The PDK used here is ASAP7 with modified .lib files: the timing, capacitance and power values were changed, while the .lef, .gds and wire RC files are unchanged. All results below are for the modified .lib, and differ from what the original PDK gives.

<file path="config.mk">
export PLATFORM = asap7
export DESIGN_NAME = alu_arbiter
export DESIGN_NICKNAME = d
export VERILOG_FILES = /design/src/rtl/alu_arbiter.sv
export SDC_FILE = /design/constraint.sdc
export NUM_CORES = 1
export LEC_CHECK = 0
export ABC_CLOCK_PERIOD_IN_PS = 230
export BUFFER_PORTS_ARGS = -buffer_cell BUFx2_ASAP7_75t_R
export CORE_ASPECT_RATIO = 1.5
export CORE_MARGIN = 1.2
export CORE_UTILIZATION = 50
export CORNER = TC
export DETAILED_ROUTE_END_ITERATION = 7
export GPL_TIMING_DRIVEN = 0
export MAX_ROUTING_LAYER = M5
export PLACE_DENSITY = 0.81
export SLEW_MARGIN = 20
export SYNTH_ARGS = -nofsm -noshare
export SYNTH_HDL_FRONTEND = slang
export SYNTH_SLANG_ARGS = --single-unit
export TC_NLDM_LIB_FILES = /design/modified/asap7sc7p5t_AO_RVT_TT_nldm_211120.lib /design/modified/asap7sc7p5t_INVBUF_RVT_TT_nldm_220122.lib /design/modified/asap7sc7p5t_OA_RVT_TT_nldm_211120.lib /design/modified/asap7sc7p5t_SIMPLE_RVT_TT_nldm_211120.lib /design/modified/asap7sc7p5t_SEQ_RVT_TT_nldm_220123.lib
</file>
<file path="constraint.sdc">
# times in ps, capacitances in fF
create_clock -name clk -period 230 [get_ports clk]
set_clock_uncertainty 15 [all_clocks]
set_input_delay 23 -clock clk [delete_from_list [all_inputs] [get_ports clk]]
set_output_delay 23 -clock clk [all_outputs]
set_load 1 [all_outputs]
</file>
<file path="src/rtl/alu_arbiter.sv">
// alu_arbiter: shares one combinational ALU between two requesters.
// A round-robin arbiter picks one operation at a time. The operands are held
// in registers that drive the ALU for SETTLE cycles. The result is then
// normalised and returned to the granted requester over a valid/ready
// response handshake.
module alu_arbiter #(
  parameter int unsigned SETTLE = 1
) (
  input  logic        clk,
  input  logic        rst,
  input  logic [1:0]  req_valid,
  output logic [1:0]  req_ready,
  input  logic [15:0] req_a,
  input  logic [15:0] req_b,
  input  logic [3:0]  req_op,
  output logic [1:0]  rsp_valid,
  input  logic [1:0]  rsp_ready,
  output logic [15:0] rsp_result,
  output logic        rsp_dz,
  output logic [7:0]  alu_a,
  output logic [7:0]  alu_b,
  output logic [1:0]  alu_op,
  input  logic [15:0] alu_result,
  output logic        busy,
  output logic        grant_id
);

  localparam logic [1:0] S_IDLE = 2'd0;
  localparam logic [1:0] S_EXEC = 2'd1;
  localparam logic [1:0] S_RESP = 2'd2;

  localparam logic [1:0] OP_SUB = 2'b01;
  localparam logic [1:0] OP_DIV = 2'b11;

  // The counter counts down to zero, so it is loaded with SETTLE-1.
  // A zero counter means the result is captured on the next edge.
  localparam logic [3:0] SETTLE_LOAD = 4'(SETTLE - 1);

  logic [1:0]  state_q, state_d;
  logic        last_grant_q, last_grant_d;
  logic        grant_id_q, grant_id_d;
  logic [7:0]  a_q, a_d;
  logic [7:0]  b_q, b_d;
  logic [1:0]  op_q, op_d;
  logic [3:0]  cnt_q, cnt_d;
  logic [15:0] result_q, result_d;
  logic        dz_q, dz_d;

  logic        win_id;
  logic        win_any;
  logic        accept;
  logic        rsp_done;
  logic [7:0]  sel_a, sel_b;
  logic [1:0]  sel_op;
  logic [15:0] norm_result;
  logic        norm_dz;

  // Round-robin winner: a lone requester wins; on a tie the requester that
  // did not get the last grant wins.
  always_comb begin
    win_any = |req_valid;
    case (req_valid)
      2'b01:   win_id = 1'b0;
      2'b10:   win_id = 1'b1;
      2'b11:   win_id = ~last_grant_q;
      default: win_id = 1'b0;
    endcase
  end

  // Only the winner sees ready, and only while idle and out of reset.
  always_comb begin
    req_ready = 2'b00;
    if (state_q == S_IDLE && !rst && win_any) begin
      req_ready[win_id] = 1'b1;
    end
  end

  // Operand mux for the winning requester.
  always_comb begin
    if (win_id) begin
      sel_a  = req_a[15:8];
      sel_b  = req_b[15:8];
      sel_op = req_op[3:2];
    end else begin
      sel_a  = req_a[7:0];
      sel_b  = req_b[7:0];
      sel_op = req_op[1:0];
    end
  end

  assign accept   = (state_q == S_IDLE) && |(req_valid & req_ready);
  assign rsp_done = (state_q == S_RESP) && rsp_ready[grant_id_q];

  // Result normalisation. For sub the ALU only guarantees the low byte, so
  // that byte is sign-extended. A divide by zero returns zero, whatever the
  // ALU produced.
  always_comb begin
    norm_dz     = (op_q == OP_DIV) && (b_q == 8'd0);
    norm_result = alu_result;
    if (op_q == OP_SUB) begin
      norm_result = {{8{alu_result[7]}}, alu_result[7:0]};
    end else if (norm_dz) begin
      norm_result = 16'h0000;
    end
  end

  // Next-state logic for the IDLE -> EXEC -> RESP sequencer.
  always_comb begin
    state_d      = state_q;
    last_grant_d = last_grant_q;
    grant_id_d   = grant_id_q;
    a_d          = a_q;
    b_d          = b_q;
    op_d         = op_q;
    cnt_d        = cnt_q;
    result_d     = result_q;
    dz_d         = dz_q;
    case (state_q)
      S_IDLE: begin
        if (accept) begin
          a_d        = sel_a;
          b_d        = sel_b;
          op_d       = sel_op;
          grant_id_d = win_id;
          cnt_d      = SETTLE_LOAD;
          state_d    = S_EXEC;
        end
      end
      S_EXEC: begin
        if (cnt_q == 4'd0) begin
          result_d = norm_result;
          dz_d     = norm_dz;
          state_d  = S_RESP;
        end else begin
          cnt_d = cnt_q - 4'd1;
        end
      end
      S_RESP: begin
        if (rsp_done) begin
          last_grant_d = grant_id_q;
          state_d      = S_IDLE;
        end
      end
      default: begin
        state_d = S_IDLE;
      end
    endcase
  end

  // State and datapath registers. An asynchronous reset drops any in-flight
  // operation and re-arms the arbiter so that requester 0 wins the next tie.
  always_ff @(posedge clk or posedge rst) begin
    if (rst) begin
      state_q      <= S_IDLE;
      last_grant_q <= 1'b1;
      grant_id_q   <= 1'b0;
      a_q          <= 8'd0;
      b_q          <= 8'd0;
      op_q         <= 2'b00;
      cnt_q        <= 4'd0;
      result_q     <= 16'h0000;
      dz_q         <= 1'b0;
    end else begin
      state_q      <= state_d;
      last_grant_q <= last_grant_d;
      grant_id_q   <= grant_id_d;
      a_q          <= a_d;
      b_q          <= b_d;
      op_q         <= op_d;
      cnt_q        <= cnt_d;
      result_q     <= result_d;
      dz_q         <= dz_d;
    end
  end

  // Output drive. The ALU always sees the operand registers, and the
  // response stays valid only for the granted requester while in RESP.
  always_comb begin
    rsp_valid = 2'b00;
    if (state_q == S_RESP) begin
      rsp_valid[grant_id_q] = 1'b1;
    end
  end

  assign alu_a      = a_q;
  assign alu_b      = b_q;
  assign alu_op     = op_q;
  assign rsp_result = result_q;
  assign rsp_dz     = dz_q;
  assign busy       = (state_q != S_IDLE);
  assign grant_id   = grant_id_q;

endmodule

</file>
<file path="asap7_excerpts/config.mk">
# Some lines of asap7/config.mk
# The design's config.mk overrides what is set with ?=.
export DONT_USE_CELLS          = *x1p*_ASAP7* *xp*_ASAP7*
export DONT_USE_CELLS          += SDF* ICG*
export IO_PLACER_H             ?= M4
export IO_PLACER_V             ?= M5
export PLACE_DENSITY ?= 0.60
export MIN_ROUTING_LAYER       ?= M2
export MIN_CLK_ROUTING_LAYER   ?= M4
export MAX_ROUTING_LAYER       ?= M7
</file>
<file path="asap7_excerpts/tech.lef">
# Some lines of asap7/lef/asap7_tech_1x_201209.lef
LAYER M1
  TYPE ROUTING ;
  DIRECTION VERTICAL ;
  PITCH 0.036 ;
  WIDTH 0.018 ;
END M1
LAYER M2
  TYPE ROUTING ;
  DIRECTION HORIZONTAL ;
  WIDTH 0.018 ;
  PITCH 0.045 0.036 ;
END M2
LAYER M3
  TYPE ROUTING ;
  DIRECTION VERTICAL ;
  PITCH 0.036 ;
  WIDTH 0.018 ;
END M3
LAYER M4
  TYPE ROUTING ;
  DIRECTION HORIZONTAL ;
  PITCH 0.048 ;
  WIDTH 0.024 ;
END M4
LAYER M5
  TYPE ROUTING ;
  DIRECTION VERTICAL ;
  PITCH 0.048 ;
  WIDTH 0.024 ;
END M5
LAYER M6
  TYPE ROUTING ;
  DIRECTION HORIZONTAL ;
  PITCH 0.064 ;
  WIDTH 0.032 ;
END M6
LAYER M7
  TYPE ROUTING ;
  DIRECTION VERTICAL ;
  PITCH 0.064 ;
  WIDTH 0.032 ;
  TYPE ROUTING ;
  DIRECTION VERTICAL ;
END M7
# Some lines of asap7/lef/asap7sc7p5t_28_R_1x_220121a.lef
SITE asap7sc7p5t
  CLASS CORE ;
  SIZE 0.054 BY 0.270 ;
END asap7sc7p5t
</file>
<file path="asap7_excerpts/setRC.tcl">
# Some lines of asap7/setRC.tcl
# kohm/um and fF/um, for estimates until the routed wires are extracted.
set_layer_rc -layer M2 -resistance 4.62311E-02 -capacitance 1.84542E-01
set_layer_rc -layer M3 -resistance 3.63251E-02 -capacitance 1.53955E-01
set_layer_rc -layer M4 -resistance 2.03083E-02 -capacitance 1.89434E-01
set_layer_rc -layer M5 -resistance 1.93005E-02 -capacitance 1.71593E-01
set_layer_rc -layer M6 -resistance 1.18619E-02 -capacitance 1.76146E-01
set_layer_rc -layer M7 -resistance 1.25311E-02 -capacitance 1.47030E-01
set_wire_rc -signal -resistance 3.23151E-02 -capacitance 1.73323E-01
set_wire_rc -clock -resistance 5.13971E-02 -capacitance 1.44549E-01
</file>
<file path="asap7_excerpts/modified/cells.lib">
/* modified .lib: these are not the original PDK's values */
/* An excerpt, not the whole library; the values are the modified ones that the flow read. Cells:
   for some kinds of gate, the type with the most total area after synthesis of run 1. Some cells of
   the worst setup path after layout of run 1 are included. Some of that path's arcs have their
   delay table, with only the index points near the path's slews and loads. Further tables are
   examples, with their first few index points only. Units and nominal conditions, the same in each
   file, are given once. Everything else is left out. */
/* /design/modified/asap7sc7p5t_AO_RVT_TT_nldm_211120.lib (modified) */
library (asap7sc7p5t_AO_RVT_TT_nldm_211120) {
  delay_model : table_lookup;
  capacitive_load_unit (1,ff);
  leakage_power_unit : "1pW";
  time_unit : "1ps";
  voltage_unit : "1V";
  nom_voltage : 0.7;
  lu_table_template (delay_template_7x7_x1) {
    variable_1 : input_net_transition;
    variable_2 : total_output_net_capacitance;
  }
  power_lut_template (power_template_7x7_x1) {
    variable_1 : input_transition_time;
    variable_2 : total_output_net_capacitance;
  }
  cell (AO21x1_ASAP7_75t_R) {
    area : 0.08748;
    leakage_power () {
      value : 115.266;
    }
    pin (Y) {
      direction : output;
      function : "(A1 * A2) + (B)";
      timing () {
        related_pin : "A1";
        timing_sense : positive_unate;
        timing_type : combinational;
        cell_rise (delay_template_7x7_x1) {
          index_1 ("5, 10");
          index_2 ("0.72, 1.44");
          values ( \
            "9.76053, 11.6763", \
            "10.4091, 12.3239" \
          );
        }
      }
      internal_power () {
        related_pin : "B";
        when : "(!A1 * !A2)";
        rise_power (power_template_7x7_x1) {
          index_1 ("5, 10, 20");
          index_2 ("0.72, 1.44");
          values ( \
            "0.100061, 0.104075", \
            "0.0959429, 0.0997296", \
            "0.0919076, 0.0950991" \
          );
        }
      }
    }
    pin (A1) {
      direction : input;
      capacitance : 0.44482;
    }
    pin (A2) {
      direction : input;
      capacitance : 0.456016;
    }
    pin (B) {
      direction : input;
      capacitance : 0.45659;
    }
  }
}
/* /design/modified/asap7sc7p5t_INVBUF_RVT_TT_nldm_220122.lib (modified) */
library (asap7sc7p5t_INVBUF_RVT_TT_nldm_211120) {
  lu_table_template (delay_template_7x7_x1) {
    variable_1 : input_net_transition;
    variable_2 : total_output_net_capacitance;
  }
  cell (BUFx2_ASAP7_75t_R) {
    area : 0.0729;
    pin (Y) {
      direction : output;
      function : "A";
      timing () {
        related_pin : "A";
        timing_sense : positive_unate;
        timing_type : combinational;
        cell_rise (delay_template_7x7_x1) {
          index_1 ("5, 10");
          index_2 ("1.44, 2.88");
          values ( \
            "9.5979, 11.477", \
            "10.6054, 12.445" \
          );
        }
        cell_fall (delay_template_7x7_x1) {
          index_1 ("10, 20");
          index_2 ("5.76, 11.52, 23.04");
          values ( \
            "15.9533, 21.3734, 31.9403", \
            "17.9287, 23.4059, 33.9676" \
          );
        }
      }
    }
    pin (A) {
      direction : input;
      capacitance : 0.480851;
    }
  }
  cell (BUFx3_ASAP7_75t_R) {
    area : 0.08748;
    leakage_power () {
      value : 171.894;
    }
    pin (Y) {
      direction : output;
      function : "A";
    }
    pin (A) {
      direction : input;
      capacitance : 0.566631;
    }
  }
  cell (INVx1_ASAP7_75t_R) {
    area : 0.04374;
    leakage_power () {
      value : 70.0876;
    }
    pin (Y) {
      direction : output;
      function : "!A";
      timing () {
        related_pin : "A";
        timing_sense : negative_unate;
        timing_type : combinational;
        cell_rise (delay_template_7x7_x1) {
          index_1 ("5, 10, 20");
          index_2 ("0.72, 1.44, 2.88");
          values ( \
            "6.07829, 8.6603, 13.7064", \
            "7.65544, 10.222, 15.2354", \
            "10.202, 13.4364, 18.6248" \
          );
        }
      }
    }
    pin (A) {
      direction : input;
      capacitance : 0.452547;
    }
  }
}
/* /design/modified/asap7sc7p5t_OA_RVT_TT_nldm_211120.lib (modified) */
library (asap7sc7p5t_OA_RVT_TT_nldm_211120) {
  lu_table_template (delay_template_7x7_x1) {
    variable_1 : input_net_transition;
    variable_2 : total_output_net_capacitance;
  }
  power_lut_template (power_template_7x7_x1) {
    variable_1 : input_transition_time;
    variable_2 : total_output_net_capacitance;
  }
  cell (OA211x2_ASAP7_75t_R) {
    area : 0.11664;
    leakage_power () {
      value : 150.524;
    }
    pin (Y) {
      direction : output;
      function : "(A1 * B * C) + (A2 * B * C)";
      timing () {
        related_pin : "A1";
        timing_sense : positive_unate;
        timing_type : combinational;
        cell_rise (delay_template_7x7_x1) {
          index_1 ("5, 10, 20");
          index_2 ("1.44, 2.88, 5.76");
          values ( \
            "24.2258, 28.0812, 34.5182", \
            "25.5233, 29.3835, 35.8129", \
            "28.3735, 32.2198, 38.6302" \
          );
        }
      }
      internal_power () {
        related_pin : "C";
        when : "(!A1 * A2 * B)";
        rise_power (power_template_7x7_x1) {
          index_1 ("5, 10");
          index_2 ("1.44, 2.88");
          values ( \
            "0.11312, 0.116835", \
            "0.111935, 0.115734" \
          );
        }
      }
    }
    pin (A1) {
      direction : input;
      capacitance : 0.488092;
    }
    pin (A2) {
      direction : input;
      capacitance : 0.516908;
    }
    pin (B) {
      direction : input;
      capacitance : 0.393812;
    }
    pin (C) {
      direction : input;
      capacitance : 0.404454;
    }
  }
}
/* /design/modified/asap7sc7p5t_SIMPLE_RVT_TT_nldm_211120.lib (modified) */
library (asap7sc7p5t_SIMPLE_RVT_TT_nldm_211120) {
  lu_table_template (delay_template_7x7_x1) {
    variable_1 : input_net_transition;
    variable_2 : total_output_net_capacitance;
  }
  cell (AND3x1_ASAP7_75t_R) {
    area : 0.08748;
    leakage_power () {
      value : 100.76;
    }
    pin (Y) {
      direction : output;
      function : "(A * B * C)";
      timing () {
        related_pin : "A";
        timing_sense : positive_unate;
        timing_type : combinational;
        cell_rise (delay_template_7x7_x1) {
          index_1 ("5, 10");
          index_2 ("0.72, 1.44");
          values ( \
            "14.6751, 17.2094", \
            "15.5433, 18.1092" \
          );
        }
      }
    }
    pin (A) {
      direction : input;
      capacitance : 0.548472;
    }
    pin (B) {
      direction : input;
      capacitance : 0.514304;
    }
    pin (C) {
      direction : input;
      capacitance : 0.51363;
    }
  }
  cell (NAND2x1_ASAP7_75t_R) {
    area : 0.08748;
    leakage_power () {
      value : 65.6896;
    }
    pin (Y) {
      direction : output;
      function : "(!A) + (!B)";
    }
    pin (A) {
      direction : input;
      capacitance : 0.891165;
    }
    pin (B) {
      direction : input;
      capacitance : 0.891298;
    }
  }
  cell (NAND2x2_ASAP7_75t_R) {
    area : 0.1458;
    pin (Y) {
      direction : output;
      function : "(!A) + (!B)";
      timing () {
        related_pin : "B";
        timing_sense : negative_unate;
        timing_type : combinational;
        cell_fall (delay_template_7x7_x1) {
          index_1 ("20, 40, 80");
          index_2 ("1.44, 2.88");
          values ( \
            "10.1594, 13.0091", \
            "12.781, 16.725", \
            "15.8637, 21.1319" \
          );
        }
      }
    }
    pin (A) {
      direction : input;
      capacitance : 1.72985;
    }
    pin (B) {
      direction : input;
      capacitance : 1.83557;
    }
  }
  cell (NOR2x1_ASAP7_75t_R) {
    area : 0.08748;
    leakage_power () {
      value : 78.7803;
    }
    pin (Y) {
      direction : output;
      function : "(!A * !B)";
      timing () {
        related_pin : "A";
        timing_sense : negative_unate;
        timing_type : combinational;
        cell_rise (delay_template_7x7_x1) {
          index_1 ("10, 20");
          index_2 ("0.72, 1.44");
          values ( \
            "8.05518, 10.1673", \
            "9.83828, 12.1885" \
          );
        }
      }
    }
    pin (A) {
      direction : input;
      capacitance : 0.75102;
    }
    pin (B) {
      direction : input;
      capacitance : 0.762885;
    }
  }
  cell (OR3x2_ASAP7_75t_R) {
    area : 0.10206;
    pin (Y) {
      direction : output;
      function : "(A) + (B) + (C)";
      timing () {
        related_pin : "C";
        timing_sense : positive_unate;
        timing_type : combinational;
        cell_fall (delay_template_7x7_x1) {
          index_1 ("10, 20");
          index_2 ("2.88, 5.76");
          values ( \
            "24.9999, 29.0893", \
            "26.2562, 30.3663" \
          );
        }
      }
    }
    pin (A) {
      direction : input;
      capacitance : 0.597375;
    }
    pin (B) {
      direction : input;
      capacitance : 0.556623;
    }
    pin (C) {
      direction : input;
      capacitance : 0.586275;
    }
  }
  cell (OR5x2_ASAP7_75t_R) {
    area : 0.13122;
    leakage_power () {
      value : 111.81;
    }
    pin (Y) {
      direction : output;
      function : "(A) + (B) + (C) + (D) + (E)";
    }
    pin (A) {
      direction : input;
      capacitance : 0.522276;
    }
    pin (B) {
      direction : input;
      capacitance : 0.474173;
    }
    pin (C) {
      direction : input;
      capacitance : 0.47231;
    }
    pin (D) {
      direction : input;
      capacitance : 0.473844;
    }
    pin (E) {
      direction : input;
      capacitance : 0.511255;
    }
  }
  cell (TIEHIx1_ASAP7_75t_R) {
    area : 0.04374;
    leakage_power () {
      value : 0.806686;
    }
    pin (H) {
      direction : output;
      function : "1";
    }
  }
}
/* /design/modified/asap7sc7p5t_SEQ_RVT_TT_nldm_220123.lib (modified) */
library (asap7sc7p5t_SEQ_RVT_TT_nldm_220123) {
  lu_table_template (delay_template_7x7) {
    variable_1 : input_net_transition;
    variable_2 : total_output_net_capacitance;
  }
  power_lut_template (passive_power_template_7x1) {
    variable_1 : input_transition_time;
  }
  cell (DFFASRHQNx1_ASAP7_75t_R) {
    area : 0.37908;
    leakage_power () {
      value : 256.814;
    }
    pin (QN) {
      direction : output;
      function : "IQN";
      timing () {
        related_pin : "CLK";
        timing_sense : non_unate;
        timing_type : rising_edge;
        cell_rise (delay_template_7x7) {
          index_1 ("5, 10, 20");
          index_2 ("2.88, 5.76, 11.52");
          values ( \
            "44.8511, 54.585, 71.337", \
            "46.044, 55.7785, 72.5307", \
            "48.3648, 58.0959, 74.8622" \
          );
        }
      }
    }
    pin (CLK) {
      direction : input;
      capacitance : 0.328658;
      internal_power () {
        when : "(!D * !RESETN * !SETN * !QN)";
        rise_power (passive_power_template_7x1) {
          index_1 ("5, 10, 20");
          values ( \
            "0.18958, 0.187517, 0.184052" \
          );
        }
      }
    }
    pin (D) {
      direction : input;
      capacitance : 0.398792;
    }
    pin (RESETN) {
      direction : input;
      capacitance : 0.525251;
    }
    pin (SETN) {
      direction : input;
      capacitance : 0.766409;
    }
    ff (IQN,IQNN) {
      clear : "!SETN";
      clocked_on : "CLK";
      next_state : "!D";
      preset : "!RESETN";
    }
  }
}
</file>
The following results are with the modified .lib, not the original.
; ---- Use of the excerpt's cells after synthesis of run 1
[synth_cells_by_type]
columns = cell, count, area_um2
row1 = DFFASRHQNx1, 43, 16.300
row2 = OA211x2, 18, 2.100
row3 = AO21x1, 23, 2.012
row4 = INVx1, 43, 1.881
row5 = NAND2x1, 19, 1.662
row6 = BUFx3, 9, 0.787
row7 = BUFx2, 7, 0.510
row8 = AND3x1, 4, 0.350
row9 = NAND2x2, 2, 0.292
row10 = NOR2x1, 3, 0.262
row11 = OR5x2, 1, 0.131
row12 = OR3x2, 1, 0.102
row13 = TIEHIx1, 1, 0.044
row14 = types not in the excerpt (18), 63, 7.640
row15 = all cells, 237, 34.073

; ---- Worst setup path after layout of run 1, arc by arc
; With extracted wires. A load is pins plus wire; the timer also models wire resistance, so a delay can differ from the table's value at that load.
[layout_path_start]
path_kind = register -> output
launch_clock_arrival_ps = 27.7
[layout_path_arcs]
columns = cell, arc, edges, input_wire_delay_ps, in_slew_ps, load_fF, cell_delay_ps
row1 = DFFASRHQNx1, CLK to QN, rise to rise, 0.0, 19.0, 6.06, 58.4
row2 = NAND2x2, B to Y, rise to fall, 0.9, 46.7, 2.04, 14.9
row3 = OR3x2, C to Y, fall to fall, 0.3, 17.7, 4.03, 27.4
row4 = BUFx2, A to Y, fall to fall, 0.3, 15.2, 6.77, 17.7
row5 = NOR2x1, A to Y, fall to rise, 0.3, 16.1, 0.59, 8.7
row6 = BUFx2, A to Y, rise to rise, 0.0, 7.8, 1.31, 9.9
[layout_capture]
arrival_ps = 166.9
t_required_ps = 192.0
path_slack_ps = 25.1

The following results are with the modified .lib, not the original.
==> impl_summary.log, run 1 <==
INFO  metric run_status = completed
INFO  metric die_w = 9.14 um
INFO  metric dpl_cell_area = 45.2 sq um
INFO  metric number_of_h_tree_levels = 2
INFO  metric post_synthesis_instance_area = 34.1 sq um
INFO  metric ioPinCount = approximately 100
INFO  metric tritoncts_clock_tree = done
INFO  metric regToRegEndpoint = rsp_result[3]
INFO  metric unrepaired_setup_endpoints_after_global_routing = no
INFO  metric cp_max_fo = 10
INFO  metric flow.area_growth_from_synthesis = 40.5%
INFO  metric worst_hold_path.endpoint = rsp_result[14]
INFO  metric synthesis.area_per_instance = approximately 0.14 sq um
INFO  metric critical_path_arrival = 167 ps
INFO  metric layout.cell_area.non_filler = 47.9 sq um
INFO  metric grt_pass1_wl = 1.25 mm
INFO  metric final.period_utilization = between 80% and 90%
INFO  metric total_net_switching_power = 0.000340 W
INFO  metric ir_worst_vdd = 3.70 mV
INFO  metric antenna_cells = 0
INFO  metric wl = 775 um
INFO  metric timing.setup.tns = 0 ps
INFO  metric place.gp.congestion = 0.649
INFO  metric globalRoute.totalOverflow = 0
INFO  metric power.internal = around 0.00050 W
INFO  metric drt-vias-per-instance = 5.82
INFO  metric postRouteAntennaNets = 0
INFO  metric worst_skew_pair.late_latency = 28 ps
INFO  metric clock-root-buffer = BUFx2_ASAP7_75t_R
INFO  metric detail_route.drc_violations = 0
INFO  metric clk_transition_reported_paths = around 19 ps
INFO  metric critical_path.reg2reg.startpoint = state_q[0]
INFO  metric post_synth_main_area_contributors = DFFASRHQNx1_ASAP7_75t_R 48%, OA211x2_ASAP7_75t_R 6.2%, AO21x1_ASAP7_75t_R 5.9%
INFO  metric synthesis.yosys.warnings = 1
INFO  metric detailedPlacementHpwl = 599 um
INFO  metric timing.reg2reg.worst_path_depth = 4
INFO  metric timing.slew.headroom = 75.5%
INFO  metric place.port_buffers = 98
INFO  metric detailedRoute.firstIterationViolations = 47
INFO  metric hold_slack = about 1.5 ps
INFO  metric crit_path_start_kind = flop
INFO  metric rows = 36
INFO  metric p_comb_share = 53.5%
INFO  metric timing.fmax = 4880 MHz
INFO  metric tritoncts.num_buffers = 5
INFO  metric post_route_cells_drive_above_1_share = between 50% and 60%
INFO  metric endpoints_failing_setup = 0
INFO  metric cts.sinks = 43
INFO  metric grt_max_degree = 44
INFO  metric seq_total_area_yosys = between 40% and 50%
INFO  metric power_density = 17600 nW/um^2
INFO  metric r2r_setup_slack = 29 ps
INFO  metric switching_share = 40.3%
INFO  metric hold_viol_final = 0
INFO  metric grt_pass1_vias = 2742
INFO  metric maxCapViolations = 0
INFO  metric wl_per_cell = about 1.6 um
INFO  metric totalPowerFinal = 0.000843 W
INFO  metric timing.hold.worst.class = in2reg
INFO  metric yosys-top-cells-count = 43 x DFFASRHQNx1_ASAP7_75t_R, 43 x INVx1_ASAP7_75t_R, 23 x AO21x1_ASAP7_75t_R
INFO  metric post-route-util = 73.5%
INFO  metric hold_path_startpoint = alu_result[14]
INFO  metric synth_seq_cells = 43
INFO  metric placeableCoreArea = 65.1 sq um
INFO  metric synthDistinctLibCells = 31
INFO  metric pwr-share-seq = 37.2%
INFO  metric floorplan.initialDensity = 52.4%
INFO  metric pin_slew_with_the_least_headroom_to_its_limit = 78.3 ps
INFO  metric yosys_most_used_dff = DFFASRHQNx1_ASAP7_75t_R
INFO  metric worst_ep_required_time = 192 ps
INFO  metric path_class = reg2out
INFO  metric power.static_leakage = about 30 nW
INFO  metric clock_power_share = 9.2%
INFO  metric via_count = 2818
INFO  metric fill_cells = 335
INFO  metric yosysTopAreaCell = DFFASRHQNx1_ASAP7_75t_R
INFO  metric timing_max_transition_violations_final = 0
INFO  metric grt_usage = 10.8%
INFO  metric holdPathStages = 3
INFO  metric post-synth-top-area-fraction = a little under half
INFO  metric cts-root-to-sink-buffers = 2
INFO  metric post_cts_resize_count = 0
INFO  metric drt-pass1-iter-count = 4
INFO  metric die_height = 12.5 um
INFO  metric async_flop_share = 100%
INFO  metric postSynthCellCount = 237
INFO  metric layout.nets = ~470
INFO  metric fp.dieArea = 114 sq um
INFO  metric worstSetupEndpointType = output pin
INFO  metric fin_crit = 205 ps
power by group through the flow:
stage | registers [W] | clock network [W] | logic (W)
after global routing | 0.000320 | 0.0000838 | 0.000481
after CTS | 0.000314 | 0.0000782 | 0.000452
final | 0.000314 | 0.0000779 | 0.000451
after detailed placement | 0.000317 | 0 | 0.000444
after global placement | 0.000314 | 0 | 0.000441
after floorplan | 0.000307 | 0 | 0.000317
layout make-up:
type / instances / area (sq um) / share of cell area, %
buffer: 20 / 1.85 / 3.87
sequential: 43 / 16.3 / 34.1
timing repair buffer: 125 / 9.26 / 19.3
clock buffer: 5 / 0.365 / 0.761
clock inverter: 3 / 0.233 / 0.487
tap: 72 / 2.10 / 4.39
inverter: 44 / 1.94 / 4.05
multi-input combinational: 129 / 13.9 / 29.1
tie: 43 / 1.88 / 3.93
through the flow:
step | worst slack (ps) | cells
5_1_grt | 19.6 | 484
3_3_place_gp | 37.1 | 449
2_1_floorplan | 52.4 | 279
3_5_place_dp | 33.4 | 449
4_1_cts | 25.6 | 475
6_report | 25.1 | 484
state kept, by name, indices dropped and copies added (netlist names):
register / count
cnt_q: 4
rsp_dz: 1
alu_op: 2
alu_b: 8
state_q: 2
rsp_result: 16
last_grant_q: 1
alu_a: 8
grant_id: 1
logic make-up (layout without fill, tap and decap cells):
kind of cell | Yosys count | count (layout) | share of synthesized area, %
other | 1 | 43 | 0.128
buffers and inverters | 64 | 197 | 11.1
DFF | 43 | 43 | 47.8
and+or+nand+nor | 43 | 43 | 12.4
AOI/OAI and AO/OA | 86 | 86 | 28.5
repair_timing:
item | in CTS | in global routing
hold endpoints to repair | 10 | 14
endpoints found under the setup margin | 0 | 0
hold buffers | 18 | 7
setup buffers | 0 | 0
routing by layer:
metal | wire, um | global-route usage [%]
M6 | 0 | -
M4 | 60 | 2.85
M2 | 289 | 17.1
M5 | 41 | 3.36
M7 | 0 | -
M3 | 384 | 17.2
worst max-delay path: stages, from the launching register on:
cell and delay (ps):
DFFASRHQNx1_ASAP7_75t_R 58, NAND2x2_ASAP7_75t_R 15, OR3x2_ASAP7_75t_R 27, BUFx2_ASAP7_75t_R 18, NOR2x1_ASAP7_75t_R 9, BUFx2_ASAP7_75t_R 10
layout by cell type, fill, tap and decap left out, types with 2 or more instances in the layout:
master	instances
INVx3_ASAP7_75t_R	2
AO221x2_ASAP7_75t_R	8
BUFx2_ASAP7_75t_R	135
BUFx6f_ASAP7_75t_R	5
AND4x1_ASAP7_75t_R	2
AOI21x1_ASAP7_75t_R	3
OA211x2_ASAP7_75t_R	18
AND2x2_ASAP7_75t_R	3
AND4x2_ASAP7_75t_R	2
OA21x2_ASAP7_75t_R	19
AOI22x1_ASAP7_75t_R	2
NAND2x2_ASAP7_75t_R	2
OAI21x1_ASAP7_75t_R	5
NAND2x1_ASAP7_75t_R	19
AO21x1_ASAP7_75t_R	23
TIEHIx1_ASAP7_75t_R	43
NOR2x1_ASAP7_75t_R	3
AND3x1_ASAP7_75t_R	4
INVx1_ASAP7_75t_R	43
DFFASRHQNx1_ASAP7_75t_R	43
AO22x2_ASAP7_75t_R	8
BUFx3_ASAP7_75t_R	9
worst max-delay path by stage:
stage,start,to,slack [ps],depth (start not counted)
after floorplan,state_q[0],rsp_result[10],52,5
after global placement,state_q[0],rsp_result[10],37,5
after detailed placement,state_q[0],rsp_result[3],33,4
after CTS,state_q[1],req_ready[0],26,5
after global routing,state_q[1],req_ready[0],20,5
final,state_q[1],req_ready[0],25,5
Power figures use the tool's default switching activity.
==> inputs of run 2 (changes only) <==
BUFFER_PORTS_ARGS = -buffer_cell BUFx4_ASAP7_75t_R   (was -buffer_cell BUFx2_ASAP7_75t_R)
The following results are with the modified .lib, not the original.
==> impl_summary.log, run 2 (synthesis results as in run 1) <==
INFO  metric run_status = completed
INFO  metric crit_slowest_cell = DFFASRHQNx1_ASAP7_75t_R
INFO  metric unrepaired_setup_endpoints_after_global_routing = no
INFO  metric m4RoutedLength = 75 um (+25%)
INFO  metric timing.setup.tns = 0 ps (unchanged)
INFO  metric crit_path_start_kind = flop
INFO  metric cp_max_fo = 10 (unchanged)
INFO  metric grt_max_degree = 44 (unchanged)
INFO  metric cts.sinks = 43 (unchanged)
INFO  metric clock_power_share = 8.9% (-0.3 points)
INFO  metric critical_path_arrival = 169 ps (+2 ps)
INFO  metric fill_cells = 327 (-2.4%)
INFO  metric tritoncts_clock_tree = done
INFO  metric worstSetupPathDepth = 5 (unchanged)
INFO  metric endpoints_failing_setup = 0 (unchanged)
INFO  metric power_density = 17800 nW/um^2 (+0.88%)
INFO  metric total_net_switching_power = 0.000335 W (-1.4%)
INFO  metric timing.slew.headroom = 72.1% (-3.4 points)
INFO  metric tritoncts.num_buffers = 5 (unchanged)
INFO  metric post_cts_resize_count = 0 (unchanged)
INFO  metric worst_ep_required_time = 192 ps (about the same)
INFO  metric die_w = 9.14 um (unchanged)
INFO  metric maxCapViolations = 0 (unchanged)
INFO  metric power.internal = 0.000552 W (+9.8%)
INFO  metric final.period_utilization = 90.0% (+0.92 points)
INFO  metric clock-root-buffer = BUFx2_ASAP7_75t_R
INFO  metric final_cell_mix = 98 x BUFx4_ASAP7_75t_R, 44 x INVx1_ASAP7_75t_R, 43 x DFFASRHQNx1_ASAP7_75t_R, 43 x TIEHIx1_ASAP7_75t_R, 26 x BUFx2_ASAP7_75t_R
INFO  metric timing.hold.worst.class = in2reg
INFO  metric route.m3.wl = 385 um (+0.26%)
INFO  metric post-cts-setup-buffers = 0 (unchanged)
INFO  metric switching_share = 37.8% (-2.6 points)
INFO  metric fp.dieArea = 114 sq um (unchanged)
INFO  metric layout.nets = 458 (-2.3%)
INFO  metric most_frequent_standard_cell_in_the_layout_excluding_fill_and_tap_cells = BUFx4_ASAP7_75t_R
INFO  metric ir_worst_vdd = 4.26 mV (+15%)
INFO  metric timing.reg2reg.worst_path_depth = 5 (+1)
INFO  metric clk_transition_reported_paths = 19 ps (about the same)
INFO  metric detail_route.drc_violations = 0 (unchanged)
INFO  metric drt-vias-per-instance = 5.89 (+1.2%)
INFO  metric worstSetupEndpointType = output pin
INFO  metric pwr-share-seq = 35.2% (-2.0 points)
INFO  metric timing_max_transition_violations_final = 0 (unchanged)
INFO  metric floorplan.initialDensity = 52.4% (unchanged)
INFO  metric post-route-util = 76.7% (+3.2 points)
INFO  metric ioPinCount = 99 (unchanged)
INFO  metric cts_hold_buffers = 10 (-8)
INFO  metric fin_crit = 207 ps (+2.10 ps)
INFO  metric route.top_layer_used = M5
INFO  metric post_route_cells_drive_above_1_share = 51.6% (-1.5 points)
INFO  metric postRouteAntennaNets = 0 (unchanged)
INFO  metric place.port_buffers = 98 (unchanged)
INFO  metric number_of_h_tree_levels = 2 (unchanged)
INFO  metric detailedRoute.firstIterationViolations = 33 (-30%)
INFO  metric path_class = reg2out
INFO  metric grt_pass1_wl = 1.28 mm (+2.0%)
INFO  metric top_cell_family_by_delay_on_the_critical_path = flip-flops
INFO  metric grt_usage = 11.1% (+0.28 points)
INFO  metric via_count = 2788 (-1.1%)
INFO  metric placeableCoreArea = 65.1 sq um (unchanged)
INFO  metric drt-pass1-iter-count = 4 (unchanged)
INFO  metric cts-root-to-sink-buffers = 2 (unchanged)
INFO  metric antenna_cells = 0 (unchanged)
INFO  metric power.static_leakage = 33.5 nW (+12%)
INFO  metric hold_viol_final = 0 (unchanged)
INFO  metric globalRoute.totalOverflow = 0 (unchanged)
INFO  metric wl = 785 um (+1.3%)
INFO  metric m2Wirelength = 276 um (-4.5%)
INFO  metric timing.fmax = 4830 MHz (-1.0%)
INFO  metric rows = 36 (unchanged)
INFO  metric wl_per_cell = 1.66 um (+3.6%)
INFO  metric crit_buf_inv = 2 (unchanged)
INFO  metric place.gp.congestion = 0.608 (-6.4%)
INFO  metric cp_slowest_stage_delay = 59 ps (about the same)
INFO  metric flow.area_growth_from_synthesis = 46.6%
INFO  metric grt_pass1_vias = 2745 (+0.11%)
INFO  metric largest_reg_flops = 16 (unchanged)
INFO  metric worst_skew_pair.late_latency = 28 ps (about the same)
INFO  metric die_height = 12.5 um (unchanged)
INFO  metric crit_path_cell_trace = NAND2x2 -> OR3x2 -> BUFx2 -> NOR2x1 -> BUFx4
INFO  metric detailedPlacementHpwl = 612 um (+2.1%)
INFO  metric p_comb_share = 55.8% (+2.3 points)
INFO  metric pin_slew_with_the_least_headroom_to_its_limit = 89.3 ps (+11.0 ps)
INFO  metric holdPathStages = 3 (unchanged)
==> run 2: changes by cell type in the layout (fill, tap and decap cells not counted), sizes merged <==
cell and delta:
BUF -10, INV -1
==> run 2: through the flow <==
step / power, W / hold WS [ps] / area (sq um) / cells / setup WS (ps)
final: 0.000887 / 1.42 / 49.9 / 473 / 23.0
after CTS: 0.000892 / 0.829 / 49.4 / 467 / 21.3
after floorplan: 0.000624 / 10.2 / 35.9 / 279 / 52.4
after global placement: 0.000804 / 20.1 / 48.0 / 449 / 36.6
after global routing: 0.000931 / 0.0662 / 49.9 / 473 / 17.6
after detailed placement: 0.000808 / 20.4 / 48.0 / 449 / 36.7
==> run 2: worst reg2reg max path: cells and delay by family, from the launching register on <==
kind,cells,stage delay (ps)
and+or+nand+nor,1,39
DFF,1,57
AOI/OAI and AO/OA,1,20
buffers and inverters,3,55
==> run 2: layout make-up <==
class	count	area [sq um]	area share, %
clock inverter	2	0.131	0.263
multi-input combinational	129	13.9	27.9
timing repair buffer	114	11.3	22.7
tap	72	2.10	4.20
clock buffer	6	0.481	0.964
inverter	44	1.94	3.88
tie	43	1.88	3.77
sequential	43	16.3	32.6
buffer	20	1.85	3.71
==> run 2: power by group through the flow <==
stage / sequential, W / clock (W) / combinational [W]
3_3_place_gp: 0.000314 / 0 / 0.000490
3_5_place_dp: 0.000316 / 0 / 0.000493
2_1_floorplan: 0.000307 / 0 / 0.000317
6_report: 0.000312 / 0.0000793 / 0.000495
5_1_grt: 0.000320 / 0.0000848 / 0.000527
4_1_cts: 0.000313 / 0.0000806 / 0.000499
==> run 2: routing by layer <==
metal	vias up	GRT usage [%]
M7	-	-
M4	47	3.23
M3	195	17.6
M6	0	-
M1	1081	-
M5	0	3.77
M2	1465	17.1
==> run 2: final timing paths <==
kind                                from        endpoint  slack, ps
max                           state_q[1]    req_ready[0]         23
min                        alu_result[4]   rsp_result[4]          1
max reg2reg                   state_q[0]  rsp_result[10]         30
min reg2reg                     cnt_q[3]        cnt_q[3]         20
max in group asynchronous            rst   rsp_result[1]        140
min in group asynchronous            rst      state_q[0]          5
==> inputs of run 3 (changes only) <==
ABC_CLOCK_PERIOD_IN_PS = 260   (was 230)
HOLD_SLACK_MARGIN = 10.0   (was not set)
clock period = 260 ps   (was 230 ps; I/O delays follow)
The following results are with the modified .lib, not the original.
==> impl_summary.log, run 3 (synthesis results as in run 1) <==
INFO  metric floorplan.initialDensity = 52.4% (unchanged)
INFO  metric grt_usage = 11.6% (+0.53 points)
INFO  metric via_count = 2856 (+2.4%)
INFO  metric most_frequent_standard_cell_in_the_layout_excluding_fill_and_tap_cells = BUFx4_ASAP7_75t_R
INFO  metric wl = 807 um (+2.8%)
INFO  metric switching_share = 37.8% (+0.058 points)
INFO  metric cts.sinks = 43 (unchanged)
INFO  metric timing.setup.tns = 0 ps (unchanged)
INFO  metric die_height = 12.5 um (unchanged)
INFO  metric antenna_cells = 0 (unchanged)
INFO  metric timing.hold.worst.class = in2reg
INFO  metric rows = 36 (unchanged)
INFO  metric detailedRoute.firstIterationViolations = 55 (+67%)
INFO  metric drt-pass1-iter-count = 4 (unchanged)
INFO  metric fp.dieArea = 114 sq um (unchanged)
INFO  metric postRouteAntennaNets = 0 (unchanged)
INFO  metric final.period_utilization = 80.6%
INFO  metric hold_viol_final = 0 (unchanged)
INFO  metric grt_max_degree = 44 (unchanged)
INFO  metric power.internal = 0.000490 W (-11%)
INFO  metric worst_skew_pair.late_latency = 28 ps (about the same)
INFO  metric timing.slew.headroom = 72.7% (+0.60 points)
INFO  metric post-cts-setup-buffers = 0 (unchanged)
INFO  metric cp_max_fo = 10 (unchanged)
INFO  metric wl_per_cell = 1.65 um (-0.36%)
INFO  metric flow.area_growth_from_synthesis = 49.8%
INFO  metric timing.fmax = 4770 MHz
INFO  metric total_net_switching_power = 0.000298 W (-11%)
INFO  metric worst_ep_required_time = 219 ps (+27 ps)
INFO  metric timing_max_transition_violations_final = 0 (unchanged)
INFO  metric endpoints_failing_setup = 0 (unchanged)
INFO  metric path_class = reg2out
INFO  metric pin_slew_with_the_least_headroom_to_its_limit = 87.4 ps (-1.91 ps)
INFO  metric grt_pass1_vias = 2848 (+3.8%)
INFO  metric crit_path_start_kind = flop
INFO  metric tritoncts.num_buffers = 5 (unchanged)
INFO  metric worstSetupEndpointType = output pin
INFO  metric ir_worst_vdd = 3.75 mV (-12%)
INFO  metric tritoncts_clock_tree = done
INFO  metric drt-vias-per-instance = 5.85 (-0.71%)
INFO  metric unrepaired_setup_endpoints_after_global_routing = no
INFO  metric globalRoute.totalOverflow = 0 (unchanged)
INFO  metric run_status = completed
INFO  metric cts-root-to-sink-buffers = 2 (unchanged)
INFO  metric largest_reg_flops = 16 (unchanged)
INFO  metric fin_crit = 210 ps
INFO  metric hold_slack = 13.9 ps (+12.5 ps)
INFO  metric power.static_leakage = 34.3 nW (+2.6%)
INFO  metric pwr-share-seq = 35.1% (about the same)
INFO  metric grt_pass1_wl = 1.33 mm (+4.6%)
INFO  metric clock_power_share = 8.8% (about the same)
INFO  metric final_cell_mix = 98 x BUFx4_ASAP7_75t_R, 44 x INVx1_ASAP7_75t_R, 43 x DFFASRHQNx1_ASAP7_75t_R, 43 x TIEHIx1_ASAP7_75t_R, 41 x BUFx2_ASAP7_75t_R
INFO  metric place.gp.congestion = 0.608 (unchanged)
INFO  metric critical_path_arrival = 169 ps (about the same)
INFO  metric p_comb_share = 56.1% (+0.3 points)
INFO  metric post_route_cells_drive_above_1_share = 53.4% (+1.7 points)
INFO  metric ioPinCount = 99 (unchanged)
INFO  metric place.port_buffers = 98 (unchanged)
INFO  metric power_density = 15400 nW/um^2 (-13%)
INFO  metric detail_route.drc_violations = 0 (unchanged)
INFO  metric die_w = 9.14 um (unchanged)
INFO  metric number_of_h_tree_levels = 2 (unchanged)
INFO  metric post_cts_resize_count = 0 (unchanged)
INFO  metric maxCapViolations = 0 (unchanged)
INFO  metric placeableCoreArea = 65.1 sq um (unchanged)
INFO  metric clock-root-buffer = BUFx2_ASAP7_75t_R
INFO  metric clk_transition_reported_paths = 19 ps (about the same)
INFO  metric layout.nets = 473 (+3.3%)
INFO  metric detailedPlacementHpwl = 612 um (unchanged)
[run 3: cell type report]
class	instances	area, sq um
Timing Repair Buffer	129	12.4
Clock inverter	2	0.131
Multi-Input combinational cell	129	13.9
Buffer	20	1.85
Tie cell	43	1.88
Inverter	44	1.94
Clock buffer	6	0.481
Fill cell	319	14.1
Tap cell	72	2.10
Sequential cell	43	16.3
[run 3: metal layers]
layer / vias up / wire [um] / GRT usage [%] / part of all wire, %
M1: 1111 / - / - / -
M2: 1506 / 278 / 17.6 / 34
M3: 192 / 407 / 19.1 / 50
M4: 47 / 78 / 3.44 / 9.7
M5: 0 / 42 / 3.32 / 5.2
M6: 0 / 0 / - / 0
M7: - / 0 / - / 0
[run 3: what timing repair did]
item                                   CTS  global route
hold buffers                            28             1
endpoints found under the hold margin   18            12
setup endpoints to repair                0             0
[run 3: final timing paths]
kind	from	endpoint	slack (ps)	cells past startpoint
worst max-delay path	state_q[1]	req_ready[0]	50	5
worst min-delay path	alu_result[0]	rsp_result[0]	14	4
worst max register to register	state_q[0]	rsp_result[10]	61	5
worst min register to register	cnt_q[3]	cnt_q[3]	20	1
max in group asynchronous	rst	alu_b[6]	157	5
min in group asynchronous	rst	state_q[0]	16	3
[run 3: metrics by stage]
stage / instance area [sq um] / total power, W / util (%) / instances / setup WS, ps
after floorplan: 35.9 / 0.000552 / - / 279 / 82.4
final: 51.0 / 0.000788 / 78.4 / 488 / 50.5
after global routing: 51.0 / 0.000828 / 78.4 / 488 / 44.6
after CTS: 50.7 / 0.000792 / 77.8 / 485 / 48.3
after global placement: 48.0 / 0.000711 / 73.8 / 449 / 66.6
after detailed placement: 48.0 / 0.000715 / 73.8 / 449 / 66.7
[run 3: critical path, cell delays in order, from the launching register on]
cell                     delay (ps)
DFFASRHQNx1_ASAP7_75t_R          59
NAND2x2_ASAP7_75t_R              14
OR3x2_ASAP7_75t_R                28
BUFx2_ASAP7_75t_R                18
NOR2x1_ASAP7_75t_R                9
BUFx4_ASAP7_75t_R                13
[run 3: power groups by stage]
stage               combinational [W]  clock [W]  sequential, W
finish                       0.000442  0.0000695       0.000277
global route                 0.000470  0.0000750       0.000283
CTS                          0.000445  0.0000713       0.000276
detailed placement           0.000436          0       0.000279
global placement             0.000433          0       0.000278
floorplan                    0.000281          0       0.000271
